**config.mk**
```make
export PLATFORM = asap7
export DESIGN_NAME = lcd_char_writer_flat
export DESIGN_NICKNAME = d
export VERILOG_FILES = /design/src/rtl/lcd_char_writer_if.sv /design/src/rtl/lcd_char_writer.sv /design/src/flat_wrapper.sv
export SDC_FILE = /design/constraint.sdc
export NUM_CORES = 1
export LEC_CHECK = 0
export ABC_AREA = 1
export BUFFER_PORTS_ARGS = -buffer_cell BUFx3_ASAP7_75t_R
export CELL_PAD_IN_SITES_DETAIL_PLACEMENT = 0
export CELL_PAD_IN_SITES_GLOBAL_PLACEMENT = 1
export CORE_AREA = 1.5 1.5 11.5 11.7
export CORNER = WC
export CTS_CLUSTER_DIAMETER = 10
export CTS_CLUSTER_SIZE = 40
export DETAILED_ROUTE_END_ITERATION = 8
export DIE_AREA = 0 0 13 13.2
export PLACE_DENSITY_LB_ADDON = 0.1
export SLEW_MARGIN = 15
export SYNTH_ARGS = -nofsm -noshare
export SYNTH_HDL_FRONTEND = slang
export SYNTH_SLANG_ARGS = --single-unit
```
**constraint.sdc**
```tcl
# times in ps, capacitances in fF
create_clock -name clk -period 500 [get_ports clk]
set_input_delay 100 -clock clk [delete_from_list [all_inputs] [get_ports clk]]
set_output_delay 100 -clock clk [all_outputs]
set_load 5 [all_outputs]
```
**src/rtl/lcd_char_writer_if.sv**
```systemverilog
// Byte request handshake between the console/bus logic and the LCD character writer.
interface lcd_char_writer_if;
  logic       in_valid;
  logic [7:0] in_data;
  logic       in_rs;
  logic       in_ready;

  modport master (output in_valid, in_data, in_rs, input in_ready);
  modport slave  (input in_valid, in_data, in_rs, output in_ready);
endinterface

```
**src/rtl/lcd_char_writer.sv**
```systemverilog
// HD44780 4-bit writer: power-on nibble init, then valid/ready byte writes sent as two nibbles.
// All intervals are given in ns and converted to cycle counts at elaboration.
module lcd_char_writer #(
  parameter int unsigned CLK_PERIOD_NS   = 20,
  parameter int unsigned T_POWERUP_NS    = 15000000,
  parameter int unsigned T_INIT1_NS      = 4100000,
  parameter int unsigned T_INIT2_NS      = 100000,
  parameter int unsigned T_INIT3_NS      = 40000,
  parameter int unsigned T_SETUP_NS      = 40,
  parameter int unsigned T_EN_NS         = 240,
  parameter int unsigned T_NIBBLE_GAP_NS = 1000,
  parameter int unsigned T_CMD_NS        = 40000,
  parameter int unsigned T_CLEAR_NS      = 1640000
) (
  input  logic                clk,
  input  logic                rst,
  lcd_char_writer_if.slave    bus,
  output logic                init_done,
  output logic                lcd_e,
  output logic [3:0]          lcd_nibble,
  output logic                lcd_rs,
  output logic                lcd_rw,
  output logic                disable_flash
);

  function automatic int unsigned to_cycles(input int unsigned t_ns);
    int unsigned n;
    n = (t_ns + CLK_PERIOD_NS - 1) / CLK_PERIOD_NS;
    return (n == 0) ? 1 : n;
  endfunction

  function automatic int unsigned max_u(input int unsigned a, input int unsigned b);
    return (a > b) ? a : b;
  endfunction

  localparam int unsigned N_POWERUP = to_cycles(T_POWERUP_NS);
  localparam int unsigned N_INIT1   = to_cycles(T_INIT1_NS);
  localparam int unsigned N_INIT2   = to_cycles(T_INIT2_NS);
  localparam int unsigned N_INIT3   = to_cycles(T_INIT3_NS);
  localparam int unsigned N_SETUP   = to_cycles(T_SETUP_NS);
  localparam int unsigned N_EN      = to_cycles(T_EN_NS);
  localparam int unsigned N_GAP     = to_cycles(T_NIBBLE_GAP_NS);
  localparam int unsigned N_CMD     = to_cycles(T_CMD_NS);
  localparam int unsigned N_CLEAR   = to_cycles(T_CLEAR_NS);
  localparam int unsigned N_MAX     = max_u(max_u(max_u(N_POWERUP, N_INIT1), max_u(N_INIT2, N_INIT3)),
                                            max_u(max_u(N_SETUP, N_EN), max_u(max_u(N_GAP, N_CMD), N_CLEAR)));
  localparam int unsigned CNT_W     = $clog2(N_MAX) + 1;

  typedef enum logic [3:0] {
    PWR_WAIT, I_SETUP, I_PULSE, I_WAIT, IDLE,
    HI_SETUP, HI_PULSE, GAP, LO_SETUP, LO_PULSE, EXEC
  } state_t;

  state_t             state_q, state_d;
  logic [CNT_W-1:0]   cnt_q, cnt_d;
  logic [1:0]         step_q, step_d;
  logic [7:0]         data_q, data_d;
  logic               rs_q, rs_d;
  logic               e_d, lrs_d, ready_q, ready_d, done_d;
  logic [3:0]         nib_d;
  logic               expired;
  logic               long_exec;

  // A timed state lasts exactly n cycles when entered with n-1 loaded.
  function automatic logic [CNT_W-1:0] load(input int unsigned n);
    return CNT_W'(n - 1);
  endfunction

  function automatic logic [CNT_W-1:0] init_wait(input logic [1:0] step);
    case (step)
      2'd0:    return load(N_INIT1);
      2'd1:    return load(N_INIT2);
      default: return load(N_INIT3);
    endcase
  endfunction

  // Clear (0x01) and Home (0x02/0x03) commands need the long execution wait.
  assign long_exec = !rs_q && (data_q[7:2] == 6'd0) && (data_q[1:0] != 2'd0);

  always_comb begin
    state_d = state_q;
    cnt_d   = cnt_q;
    step_d  = step_q;
    data_d  = data_q;
    rs_d    = rs_q;
    e_d     = 1'b0;
    nib_d   = lcd_nibble;
    lrs_d   = lcd_rs;
    ready_d = 1'b0;
    done_d  = init_done;
    expired = (cnt_q == '0);
    if (!expired) cnt_d = cnt_q - CNT_W'(1);

    case (state_q)
      PWR_WAIT: if (expired) begin state_d = I_SETUP;  cnt_d = load(N_SETUP); end
      I_SETUP:  if (expired) begin state_d = I_PULSE;  cnt_d = load(N_EN);    end
      I_PULSE:  if (expired) begin state_d = I_WAIT;   cnt_d = init_wait(step_q); end
      I_WAIT: begin
        if (expired) begin
          if (step_q == 2'd3) begin
            state_d = IDLE;
          end else begin
            step_d  = step_q + 2'd1;
            state_d = I_SETUP;
            cnt_d   = load(N_SETUP);
          end
        end
      end
      IDLE: begin
        if (bus.in_valid && ready_q) begin
          data_d  = bus.in_data;
          rs_d    = bus.in_rs;
          state_d = HI_SETUP;
          cnt_d   = load(N_SETUP);
        end
      end
      HI_SETUP: if (expired) begin state_d = HI_PULSE; cnt_d = load(N_EN);    end
      HI_PULSE: if (expired) begin state_d = GAP;      cnt_d = load(N_GAP);   end
      GAP:      if (expired) begin state_d = LO_SETUP; cnt_d = load(N_SETUP); end
      LO_SETUP: if (expired) begin state_d = LO_PULSE; cnt_d = load(N_EN);    end
      LO_PULSE: if (expired) begin state_d = EXEC; cnt_d = long_exec ? load(N_CLEAR) : load(N_CMD); end
      EXEC:     if (expired) state_d = IDLE;
      default:  state_d = PWR_WAIT;
    endcase

    // Registered outputs follow the state being entered; nibble/rs hold otherwise.
    case (state_d)
      I_SETUP: begin
        nib_d = (step_d == 2'd3) ? 4'h2 : 4'h3;
        lrs_d = 1'b0;
      end
      HI_SETUP: begin
        nib_d = data_d[7:4];
        lrs_d = rs_d;
      end
      LO_SETUP: nib_d = data_d[3:0];
      I_PULSE, HI_PULSE, LO_PULSE: e_d = 1'b1;
      IDLE: begin
        ready_d = 1'b1;
        done_d  = 1'b1;
      end
      default: ;
    endcase
  end

  always_ff @(posedge clk) begin
    if (rst) begin
      state_q    <= PWR_WAIT;
      cnt_q      <= load(N_POWERUP);
      step_q     <= 2'd0;
      data_q     <= 8'h00;
      rs_q       <= 1'b0;
      lcd_e      <= 1'b0;
      lcd_nibble <= 4'h0;
      lcd_rs     <= 1'b0;
      ready_q    <= 1'b0;
      init_done  <= 1'b0;
    end else begin
      state_q    <= state_d;
      cnt_q      <= cnt_d;
      step_q     <= step_d;
      data_q     <= data_d;
      rs_q       <= rs_d;
      lcd_e      <= e_d;
      lcd_nibble <= nib_d;
      lcd_rs     <= lrs_d;
      ready_q    <= ready_d;
      init_done  <= done_d;
    end
  end

  assign bus.in_ready   = ready_q;
  assign lcd_rw         = 1'b0;
  assign disable_flash  = 1'b1;

endmodule

```
**src/flat_wrapper.sv**
```systemverilog
// flat-port wrapper written by rule: the top's interface ports become plain ports
module lcd_char_writer_flat 
#(
  parameter int unsigned CLK_PERIOD_NS   = 20,
  parameter int unsigned T_POWERUP_NS    = 15000000,
  parameter int unsigned T_INIT1_NS      = 4100000,
  parameter int unsigned T_INIT2_NS      = 100000,
  parameter int unsigned T_INIT3_NS      = 40000,
  parameter int unsigned T_SETUP_NS      = 40,
  parameter int unsigned T_EN_NS         = 240,
  parameter int unsigned T_NIBBLE_GAP_NS = 1000,
  parameter int unsigned T_CMD_NS        = 40000,
  parameter int unsigned T_CLEAR_NS      = 1640000
)
  (clk, rst, init_done, lcd_e, lcd_nibble, lcd_rs, lcd_rw, disable_flash, bus_in_valid, bus_in_data, bus_in_rs, bus_in_ready);
  lcd_char_writer_if bus_i ();
  input  logic clk;
  input  logic rst;
  output logic init_done;
  output logic lcd_e;
  output logic [3:0] lcd_nibble;
  output logic lcd_rs;
  output logic lcd_rw;
  output logic disable_flash;
  input wire logic [$bits(bus_i.in_valid)-1:0] bus_in_valid;
  input wire logic [$bits(bus_i.in_data)-1:0] bus_in_data;
  input wire logic [$bits(bus_i.in_rs)-1:0] bus_in_rs;
  output wire logic [$bits(bus_i.in_ready)-1:0] bus_in_ready;
  assign bus_i.in_valid = bus_in_valid;
  assign bus_i.in_data = bus_in_data;
  assign bus_i.in_rs = bus_in_rs;
  assign bus_in_ready = bus_i.in_ready;
  lcd_char_writer #(.CLK_PERIOD_NS(CLK_PERIOD_NS), .T_POWERUP_NS(T_POWERUP_NS), .T_INIT1_NS(T_INIT1_NS), .T_INIT2_NS(T_INIT2_NS), .T_INIT3_NS(T_INIT3_NS), .T_SETUP_NS(T_SETUP_NS), .T_EN_NS(T_EN_NS), .T_NIBBLE_GAP_NS(T_NIBBLE_GAP_NS), .T_CMD_NS(T_CMD_NS), .T_CLEAR_NS(T_CLEAR_NS)) u_core (.clk(clk), .rst(rst), .bus(bus_i), .init_done(init_done), .lcd_e(lcd_e), .lcd_nibble(lcd_nibble), .lcd_rs(lcd_rs), .lcd_rw(lcd_rw), .disable_flash(disable_flash));
endmodule
```
==> flow_summary.ini, run 1 <==
[layout]
nNetsFinal = 454
antennaDiodeCount = 0
post-route-util_pct = 52.16
fill_count = 569
area_growth_syn_to_layout_pct = 24.16
layoutNonFillerInstCount = 517
post_route_cells_drive_above_1_share_pct = 37.92

[drt]
first_pass_iters = 3
routedWlPerCell_microns = 1.605
drt_iter0_drcs = 36
postRouteWirelength_microns = 830
m4_length_microns = 39
num_vias = 2980
m3WireLength_microns = 414
route.detailed.vias_per_inst = 5.764
drc_errors = 0
wirelength_m2_microns = 358
remaining_number_of_nets_flagged_by_the_antenna_check_after_routing = 0

[clocking]
master_cell_of_the_clock_root_buffer = BUFx2
clock_tree_buffer_depth = 2
cts_htree_levels = 2
numClockSinks = 44
tritoncts = done
cts_buffers = 5
post_cts_hold_buffer_count = 0
post_cts_clock_slew_at_the_launch_and_capture_registers_of_the_worst_setup_and_hold_paths_ps = 71
insertion_delay_ps = 88

[pwr]
share_of_total_power_in_the_clock_network_pct = 37.9
internal_power_uw = 111.8
vdd_drop_max_v = 0.001324
switchingPower_uw = 34.25
netSwitchingFraction_pct = 23.32
power.share.sequential_pct = 56.3
share_comb_of_total_power_pct = 5.8
power_density_nw_per_um2 = 2836
post-layout-total-power_uw = 146.9
power.leakage_nw = 802.6

[worst_setup_path]
worst_reg2reg_path_depth = 13
cp_cell_sequence = NAND2x2 -> NOR2x1 -> NAND2x1 -> BUFx3 -> NOR2x2 -> NAND2x2 -> AOI21x1 -> NAND2x2 -> NOR2x1 -> NAND3x1 -> INVx2 -> OR3x1 -> AOI21x1
crit_cells = 13
path_max_fanout = 7
critical_setup_path_class = reg2reg
crit_slowest_cell = DFFHQNx1
timing.critical_path.required_ps = 563
cp_common_cell = NAND2x2
timing.critical_path.arrival_ps = 585
setup.worst_path.end_class = register
max_stage_delay_ps = 107
cp.buffers_inverters = 2
reg2reg_from = u_core.cnt_q[8]
crit_family = simple AND/OR/NAND/NOR gates
startpoint = u_core.cnt_q[8]
critical_path.startpoint_type = register

[logic_synthesis]
post_syn_area_per_cell_sq_um = 0.1165
synth_warnings = 1
async_flop_share_pct = 0
synth_seq_area_share_pct = 30.77
postSynthNetCount = 370
synth_unique_cells = 36
synth_top_cells_by_area = DFFHQNx1 31%, NOR2x1 12%, NAND2x1 6.5%
synth.ff_latch_count = 44
synth_ff_type = DFFHQNx1
synth_largest_area_cell = DFFHQNx1
post_synth_inst_count = 358
synth_top_cell_area_share_pct = 30.77
synthesis.area_sq_um = 41.70

[placement]
gp_routability_congestion = 0.5608
dp_hpwl_microns = 671.7
placedCellCount = 496
buffer_ports.inserted = 19

[sta]
rsz0062_at_grt = true
fin_crit_sh_pct = 104.5
final.hold.worst_slack_ps = 38.73
setup_slack_ps = -22.41
timing_hold_violations_final = 0
slew_violations = 0
tightestPinTransition_ps = 166.4
fin_skew_ps = 11.17
worst_slew_margin_rel_pct = 48.00
layout_min_cycle_time_ps = 522.4
endpoints_failing_setup = 11
fmax_mhz = 1914

[grt]
grt_start_max_net_pins = 17
track_usage_pct = 6.168
grt_pass1_wl_mm = 1.371
grt_remaining_overflow = 0
first_global_vias = 2919

[run]
cap_violations = 0

[hold_path]
worst_hold_path_type = in2reg
worst_hold_startpoint = bus_in_rs
whs_path_depth = 2

[die]
die-area_sq_um = 171.6
initial_core_util_pct = 42.01
rows = 37
core_region_area_sq_um = 99.26
io_pins = 22
die-width_microns = 13
die_height_microns = 13.20

[status]
outcome = finished, violations left
failing_checks = negative setup slack
through the flow:
| stage | cell area [sq um] | setup TNS (ps) | setup WS, ps |
|---|---|---|---|
| floorplan | 41.76 | -24.54 | -10.73 |
| global placement | 48.86 | -21.93 | -10.34 |
| detailed placement | 48.86 | -38.39 | -13.58 |
| CTS | 51.02 | -83.05 | -23.28 |
| global route | 51.77 | -393.4 | -48.89 |
| finish | 51.77 | -90.35 | -22.41 |
synthesized netlist by cell type, types with 3 or more instances:
master	number
XNOR2x2	6
OAI21x1	13
INVx1	47
OA21x2	19
AO21x1	22
OR3x1	6
AND2x2	15
NAND2x2	7
AND3x1	13
NAND2x1	31
INVx2	4
NOR3x1	4
BUFx2	8
NOR2x2	3
AOI21x1	23
NOR2x1	57
BUFx3	5
NAND3x1	5
DFFHQNx1	44
AND4x1	4
OA211x2	7
power groups by stage:
| stage | combinational (mW) | sequential (mW) | clock (mW) |
|---|---|---|---|
| 4_1_cts | 0.00847 | 0.0828 | 0.0573 |
| 5_1_grt | 0.00882 | 0.0828 | 0.0594 |
| 3_5_place_dp | 0.00831 | 0.0861 | 0 |
| 3_3_place_gp | 0.00831 | 0.0861 | 0 |
| 6_report | 0.00846 | 0.0827 | 0.0557 |
| 2_1_floorplan | 0.00564 | 0.0863 | 0 |
cell families (layout without fill, tap and decap cells):
logic type                after synthesis  count (layout)  share of synthesized area, %
AOI/OAI and AO/OA                      90              90                         23.36
xor gates and xnor gates                7               7                         2.692
buffers and inverters                  67             152                         8.706
DFF                                    44              44                         30.77
other                                   2               2                        0.2098
and+or+nand+nor                       148             148                         34.27
state kept, by name (all words and copies together), names as in the netlist:
signal,flops
u_core.step_q,2
u_core.data_q,8
u_core.rs_q,1
u_core.state_q,4
u_core.bus.in_ready,1
u_core.cnt_q,21
u_core.lcd_nibble,4
u_core.init_done,1
u_core.lcd_e,1
u_core.lcd_rs,1
cell usage in the layout (no fill, tap or decap), types with 7 or more instances in the layout:
cell / Yosys / final
AND3x1: 13 / 13
BUFx2: 8 / 54
AND2x2: 15 / 14
AOI21x1: 23 / 23
BUFx3: 5 / 36
OAI21x1: 13 / 13
AO21x1: 22 / 22
DFFHQNx1: 44 / 44
OA21x2: 19 / 19
NAND2x2: 7 / 8
NOR2x1: 57 / 56
NAND2x1: 31 / 30
INVx1: 47 / 46
OA211x2: 7 / 7
cell type report:
type                            count  area [sq um]  area share, %
Tap cell                           74         2.158          4.168
Clock inverter                      2        0.1895         0.3661
Sequential cell                    44         12.83          24.78
Clock buffer                        6        0.8019          1.549
Multi-Input combinational cell    245         25.46          49.17
Inverter                           52         2.391          4.618
Tie cell                            2       0.08748         0.1690
Timing Repair Buffer               92         7.859          15.18
final timing paths:
check	end	slack, ps
min	u_core.rs_q	39
max reg2reg	u_core.lcd_nibble[0]	-22
min reg2reg	u_core.lcd_nibble[1]	87
max	u_core.lcd_nibble[0]	-22
per-layer routing:
layer  track usage, %  share of wire (%)  vias up
M7                  0                  0        -
M6                  0                  0        0
M5              1.519                2.2        0
M4              1.855                4.7       16
M3              12.63                 50       73
M2              13.89                 43     1576
M1                  -                  -     1315
worst register-to-register path: stages, from the launching register on:
cell and delay [ps]:
DFFHQNx1 107, NAND2x2 30, NOR2x1 26, NAND2x1 31, BUFx3 35, NOR2x2 17
NAND2x2 36, AOI21x1 30, NAND2x2 32, NOR2x1 29, NAND3x1 38, INVx2 20
OR3x1 48, AOI21x1 19
repair_timing:
item / CTS / global route
pin swaps: 28 / 22
gates resized for setup: 8 / 16
endpoints found under the setup margin: 10 / 14
setup buffers: 11 / 3
Note: power is estimated with default switching activity, not from simulation.
==> run 2: changes to the inputs <==
ABC_AREA = not set   (was 1)
CORE_AREA = 1.5 1.5 11.2 11.4   (was 1.5 1.5 11.5 11.7)
DIE_AREA = 0 0 12.7 12.9   (was 0 0 13 13.2)
RECOVER_POWER = 50   (was not set)
==> flow_summary.ini, run 2 <==
[sta]
fin_crit_sh_pct = 100.3
worst_slew_margin_rel_pct = 42.09
fmax_mhz = 1994
slew_violations = 0
rsz0062_at_grt = true
layout_min_cycle_time_ps = 501.4
tightestPinTransition_ps = 185.3
fin_skew_ps = 10.68
setup_slack_ps = -1.418
endpoints_failing_setup = 2
final.hold.worst_slack_ps = 61.18
timing_hold_violations_final = 0

[logic_synthesis]
synthesis.area_sq_um = 39.34
synth_warnings = 1
post_synth_inst_count = 307
post_syn_area_per_cell_sq_um = 0.1281
synth_unique_cells = 41
synth.ff_latch_count = 44
synth_seq_area_share_pct = 32.62
synthMostInstantiatedCell = DFFHQNx1
synth_top_cells_by_area = DFFHQNx1 33%, AO21x1 8.0%, AND2x2 6.4%
synth_top_cell_area_share_pct = 32.62
synth_largest_area_cell = DFFHQNx1
synth_ff_type = DFFHQNx1
async_flop_share_pct = 0
synth.cells.most_frequent = 44 x DFFHQNx1, 36 x AO21x1, 29 x AND2x2, 22 x INVx1, 21 x NOR2x1
postSynthNetCount = 319

[clocking]
master_cell_of_the_clock_root_buffer = BUFx2
cts_buffers = 5
numClockSinks = 44
tritoncts = done
clock_tree_buffer_depth = 2
insertion_delay_ps = 85
post_cts_clock_slew_at_the_launch_and_capture_registers_of_the_worst_setup_and_hold_paths_ps = 68
cts_htree_levels = 2

[drt]
postRouteWirelength_microns = 844
route.detailed.vias_per_inst = 6.416
remaining_number_of_nets_flagged_by_the_antenna_check_after_routing = 0
routedWlPerCell_microns = 1.859
first_pass_iters = 2
drc_errors = 0
num_vias = 2913
drt_iter0_drcs = 59

[worst_setup_path]
max_stage_delay_ps = 95
cp_common_cell = AND5x2
critical_setup_path_class = reg2reg
worst_reg2reg_path_depth = 7
startpoint = u_core.cnt_q[4]
r2r_setup_slack_ps = -1
destination_of_the_worst_register_to_register_timing_path = u_core.lcd_nibble[0]
crit_slowest_cell = DFFHQNx1
reg2reg_from = u_core.cnt_q[4]
setup.worst_path.end_class = register
path_max_fanout = 8
cp_cell_sequence = AND5x2 -> AND5x2 -> AND4x2 -> AO211x2 -> NOR3x1 -> OR3x1 -> AOI221x1
timing.critical_path.required_ps = 559
cp.buffers_inverters = 0
crit_family = simple AND/OR/NAND/NOR gates
critical_path.startpoint_type = register
timing.critical_path.arrival_ps = 561

[status]
failing_checks = negative setup slack
outcome = finished, violations left

[grt]
first_global_vias = 2798
globalRoutem3Util_pct = 13.44
grt_remaining_overflow = 0
grt_busiest_layer = M2
globalRoutem2Util_pct = 14.39
track_usage_pct = 6.412
grt_start_max_net_pins = 27
grt.m4_usage_pct = 1.700
grt_pass1_wl_mm = 1.363

[hold_path]
hold-path-endpoint = u_core.data_q[4]
worst_hold_startpoint = bus_in_data[4]
whs_path_depth = 4
worst_hold_path_type = in2reg

[die]
core_region_area_sq_um = 93.95
rows = 36
die-width_microns = 12.70
io_pins = 22
initial_core_util_pct = 41.87
die_height_microns = 12.90
die-area_sq_um = 163.8

[layout]
fill_count = 544
nNetsFinal = 393
layout_commonest_cell = BUFx2
largest_registers = u_core.cnt_q: 21 flops, u_core.data_q: 8 flops
post_route_cells_drive_above_1_share_pct = 43.98
antennaDiodeCount = 0
area_growth_syn_to_layout_pct = 20.42
largest_register = u_core.cnt_q
largest_register_ffs = 21
most-common-layout-cells = 67 x BUFx2, 44 x DFFHQNx1, 36 x AO21x1

[placement]
place_worst_setup_slack_ps = 4.395
buffer_ports.inserted = 19
gp_routability_congestion = 0.5427
dp_hpwl_microns = 657.5

[pwr]
vdd_drop_max_v = 0.001267
power.leakage_nw = 683.6
power_density_nw_per_um2 = 3434

[run]
cap_violations = 0
run 2: worst max-delay path by stage:
stage | slack, ps | depth (start not counted) | endpoint
after floorplan | -5 | 7 | u_core.lcd_nibble[0]
after global placement | 7 | 7 | u_core.cnt_q[9]
after detailed placement | 4 | 8 | u_core.cnt_q[11]
after CTS | 0.3 | 8 | u_core.lcd_nibble[0]
after global routing | -13 | 8 | u_core.lcd_rs
final | -1 | 7 | u_core.lcd_nibble[0]
run 2: cell type report:
cell class | count | area (sq um) | share of cell area [%]
Clock buffer | 6 | 0.4811 | 1.016
Tie cell | 2 | 0.08748 | 0.1847
Multi-Input combinational cell | 221 | 24.17 | 51.03
Clock inverter | 2 | 0.1750 | 0.3693
Timing Repair Buffer | 84 | 6.503 | 13.73
Sequential cell | 44 | 12.83 | 27.09
Tap cell | 72 | 2.100 | 4.432
Inverter | 23 | 1.021 | 2.155
run 2: worst min-delay path, stage by stage:
cell and delay [ps]:
BUFx3 22, NOR2x1 15, AO21x1 26, NOR2x1 15
run 2: cells by family (layout without fill, tap and decap cells):
| logic type | after synthesis | count (layout) | synth area share [%] |
|---|---|---|---|
| simple gates | 132 | 132 | 33.62 |
| xor+xnor | 13 | 13 | 5.337 |
| other cells | 2 | 2 | 0.2224 |
| flops | 44 | 44 | 32.62 |
| buf+inv | 40 | 115 | 6.523 |
| compound gates | 76 | 76 | 21.68 |
run 2: repair_timing:
| item | CTS | global route |
|---|---|---|
| pin swaps | 6 | 6 |
| resized for setup | 3 | 5 |
| endpoints found under the hold margin | 0 | 0 |
| hold buffers | 0 | 0 |
| setup buffers | 5 | 2 |
| endpoints found under the setup margin | 6 | 13 |
run 2: through the flow:
| stage | util, % | power (mW) | TNS (ps) | cell area (sq um) | instances |
|---|---|---|---|---|---|
| 6_report | 50.42 | 0.1627 | -2.145 | 47.37 | 454 |
| 4_1_cts | 50.34 | 0.1633 | 0 | 47.30 | 452 |
| 3_5_place_dp | 48.88 | 0.1244 | 0 | 45.93 | 439 |
| 3_3_place_gp | 48.88 | 0.1245 | 0 | 45.93 | 439 |
| 2_1_floorplan | - | 0.1157 | -5.002 | 39.34 | 307 |
| 5_1_grt | 50.42 | 0.1676 | -69.99 | 47.37 | 454 |
run 2: power breakdown:
group          internal (mW)  switching (mW)
clock                 0.0128          0.0285
combinational         0.0149          0.0179
sequential            0.0860         0.00185
total                  0.114          0.0482
run 2: per-layer routing:
metal / wire (microns) / share of wire [%]
M2: 359 / 43
M3: 427 / 51
M4: 38 / 4.5
M5: 18 / 2.1
M6: 0 / 0
M7: 0 / 0
==> run 3: changes to the inputs <==
CORE_AREA = 1.5 1.5 10.7 10.9   (was 1.5 1.5 11.2 11.4)
DIE_AREA = 0 0 12.2 12.4   (was 0 0 12.7 12.9)
clock period = 555 ps   (was 500 ps; I/O delays follow)
==> flow_summary.ini, run 3 (synthesized netlist as in run 2, its figures left out) <==
[worst_setup_path]
cp.buffers_inverters = 2
reg2reg_from = u_core.cnt_q[6]
crit_family = simple AND/OR/NAND/NOR gates
cp_cell_sequence = AND3x1 -> BUFx2 -> AND4x2 -> AOI211x1 -> NAND2x1 -> XNOR2x2 -> OR3x1 -> INVx1
critical_setup_path_class = reg2reg
critical_path.startpoint_type = register
max_stage_delay_ps = 107
timing.critical_path.arrival_ps = 600
setup.worst_path.end_class = register
crit_slowest_cell = DFFHQNx1
r2r_setup_slack_ps = 26
destination_of_the_worst_register_to_register_timing_path = u_core.cnt_q[11]
timing.critical_path.required_ps = 627
path_max_fanout = 7
worst_reg2reg_path_depth = 8

[die]
core_region_area_sq_um = 84.27
die-area_sq_um = 151.3
initial_core_util_pct = 46.68
die-width_microns = 12.20
die_height_microns = 12.40
io_pins = 22
rows = 34

[status]
outcome = complete, no violations

[pwr]
switchingPower_uw = 41.57
vdd_drop_max_v = 0.001365
power_density_nw_per_um2 = 3231
netSwitchingFraction_pct = 29.21
post-layout-total-power_uw = 142.3
power.share.sequential_pct = 55.8
share_comb_of_total_power_pct = 19.4
power.leakage_nw = 600.4
internal_power_uw = 100.1
share_of_total_power_in_the_clock_network_pct = 24.8

[drt]
remaining_number_of_nets_flagged_by_the_antenna_check_after_routing = 0
routedWlPerCell_microns = 1.971
postRouteWirelength_microns = 816
m3WireLength_microns = 411
drc_errors = 0
first_pass_iters = 4
m4_length_microns = 59
route.detailed.vias_per_inst = 6.957
num_vias = 2880
drt_iter0_drcs = 51
wirelength_m2_microns = 333

[clocking]
post_cts_hold_buffer_count = 0
clock_tree_buffer_depth = 2
buffers_inserted_during_post_cts_setup_optimization = 0
tritoncts = done
insertion_delay_ps = 84
numClockSinks = 44
master_cell_of_the_clock_root_buffer = BUFx2
cts_htree_levels = 2
post_cts_clock_slew_at_the_launch_and_capture_registers_of_the_worst_setup_and_hold_paths_ps = 64
cts_resized = 0
cts_buffers = 5

[placement]
gp_routability_congestion = 0.6054
dp_hpwl_microns = 620.2
buffer_ports.inserted = 19
place_worst_setup_slack_ps = 33.47

[layout]
antennaDiodeCount = 0
nNetsFinal = 357
post-route-util_pct = 52.27
largest_registers = u_core.cnt_q: 21 flops, u_core.data_q: 8 flops
area_growth_syn_to_layout_pct = 11.97
most-common-layout-cells = 44 x BUFx2, 44 x DFFHQNx1, 36 x AO21x1
post_route_cells_drive_above_1_share_pct = 37.28
largest_register_ffs = 21
largest_register = u_core.cnt_q

[sta]
fin_skew_ps = 8.738
tightestPinTransition_ps = 187.8
timing_hold_violations_final = 0
fmax_mhz = 1892
rsz0062_at_grt = false
final.hold.worst_slack_ps = 63.31
layout_min_cycle_time_ps = 528.6
fin_crit_sh_pct = 95.24
timing.setup.tns_ps = 0
slew_violations = 0
worst_slew_margin_rel_pct = 41.30
endpoints_failing_setup = 0
setup_slack_ps = 26.39

[run]
cap_violations = 0

[grt]
track_usage_pct = 6.636
grt_start_max_net_pins = 17
grt_pass1_wl_mm = 1.292
grt_remaining_overflow = 0
first_global_vias = 2665

[hold_path]
worst_hold_path_type = in2reg
worst_hold_startpoint = rst
whs_path_depth = 2
hold-path-endpoint = u_core.rs_q
==> run 3: changes by cell type in the layout (fill, tap and decap cells not counted), sizes merged <==
cell / change
INV: -1
BUF: -35
==> run 3: power groups by stage <==
stage / Combinational [mW] / Clock (mW) / Sequential, mW
after floorplan: 0.0218 / 0 / 0.0825
after global placement: 0.0283 / 0 / 0.0825
after detailed placement: 0.0281 / 0 / 0.0825
after CTS: 0.0283 / 0.0360 / 0.0794
after global routing: 0.0290 / 0.0386 / 0.0796
final: 0.0276 / 0.0353 / 0.0793
==> run 3: metal layers <==
metal | track usage [%] | part of all wire, % | vias to the layer above
M7 | 0 | 0 | -
M4 | 1.964 | 7.2 | 16
M5 | 1.315 | 1.3 | 0
M3 | 14.28 | 50 | 143
M2 | 14.45 | 41 | 1570
M6 | 0 | 0 | 0
M1 | - | - | 1151
==> run 3: how the worst max path moves through the flow <==
stage,start,end,cells past startpoint
CTS,u_core.cnt_q[3],u_core.cnt_q[7],8
global route,u_core.cnt_q[11],u_core.lcd_nibble[0],8
detailed placement,u_core.cnt_q[13],u_core.cnt_q[7],8
global placement,u_core.cnt_q[11],u_core.cnt_q[11],8
floorplan,u_core.cnt_q[3],u_core.lcd_nibble[0],7
finish,u_core.cnt_q[6],u_core.cnt_q[11],8
==> run 3: layout make-up <==
class,instances,area (sq um)
Tie cell,2,0.08748
Fill cell,471,40.23
Clock buffer,7,0.5103
Inverter,23,1.021
Tap cell,68,1.983
Sequential cell,44,12.83
Clock inverter,1,0.1021
Multi-Input combinational cell,221,23.85
Timing Repair Buffer,48,3.660
==> run 3: worst reg2reg max path, delay by kind of cell (launching register included) <==
family / cells / stage delay (ps)
and+or+nand+nor: 4 / 218
DFF: 1 / 107
AOI/OAI and AO/OA: 1 / 77
xor gates and xnor gates: 1 / 59
buffers and inverters: 2 / 56
==> run 3: through the flow <==
step,instances,area (sq um)
2_1_floorplan,307,39.34
3_3_place_gp,406,43.55
3_5_place_dp,406,43.55
4_1_cts,414,44.16
5_1_grt,414,44.05
6_report,414,44.05
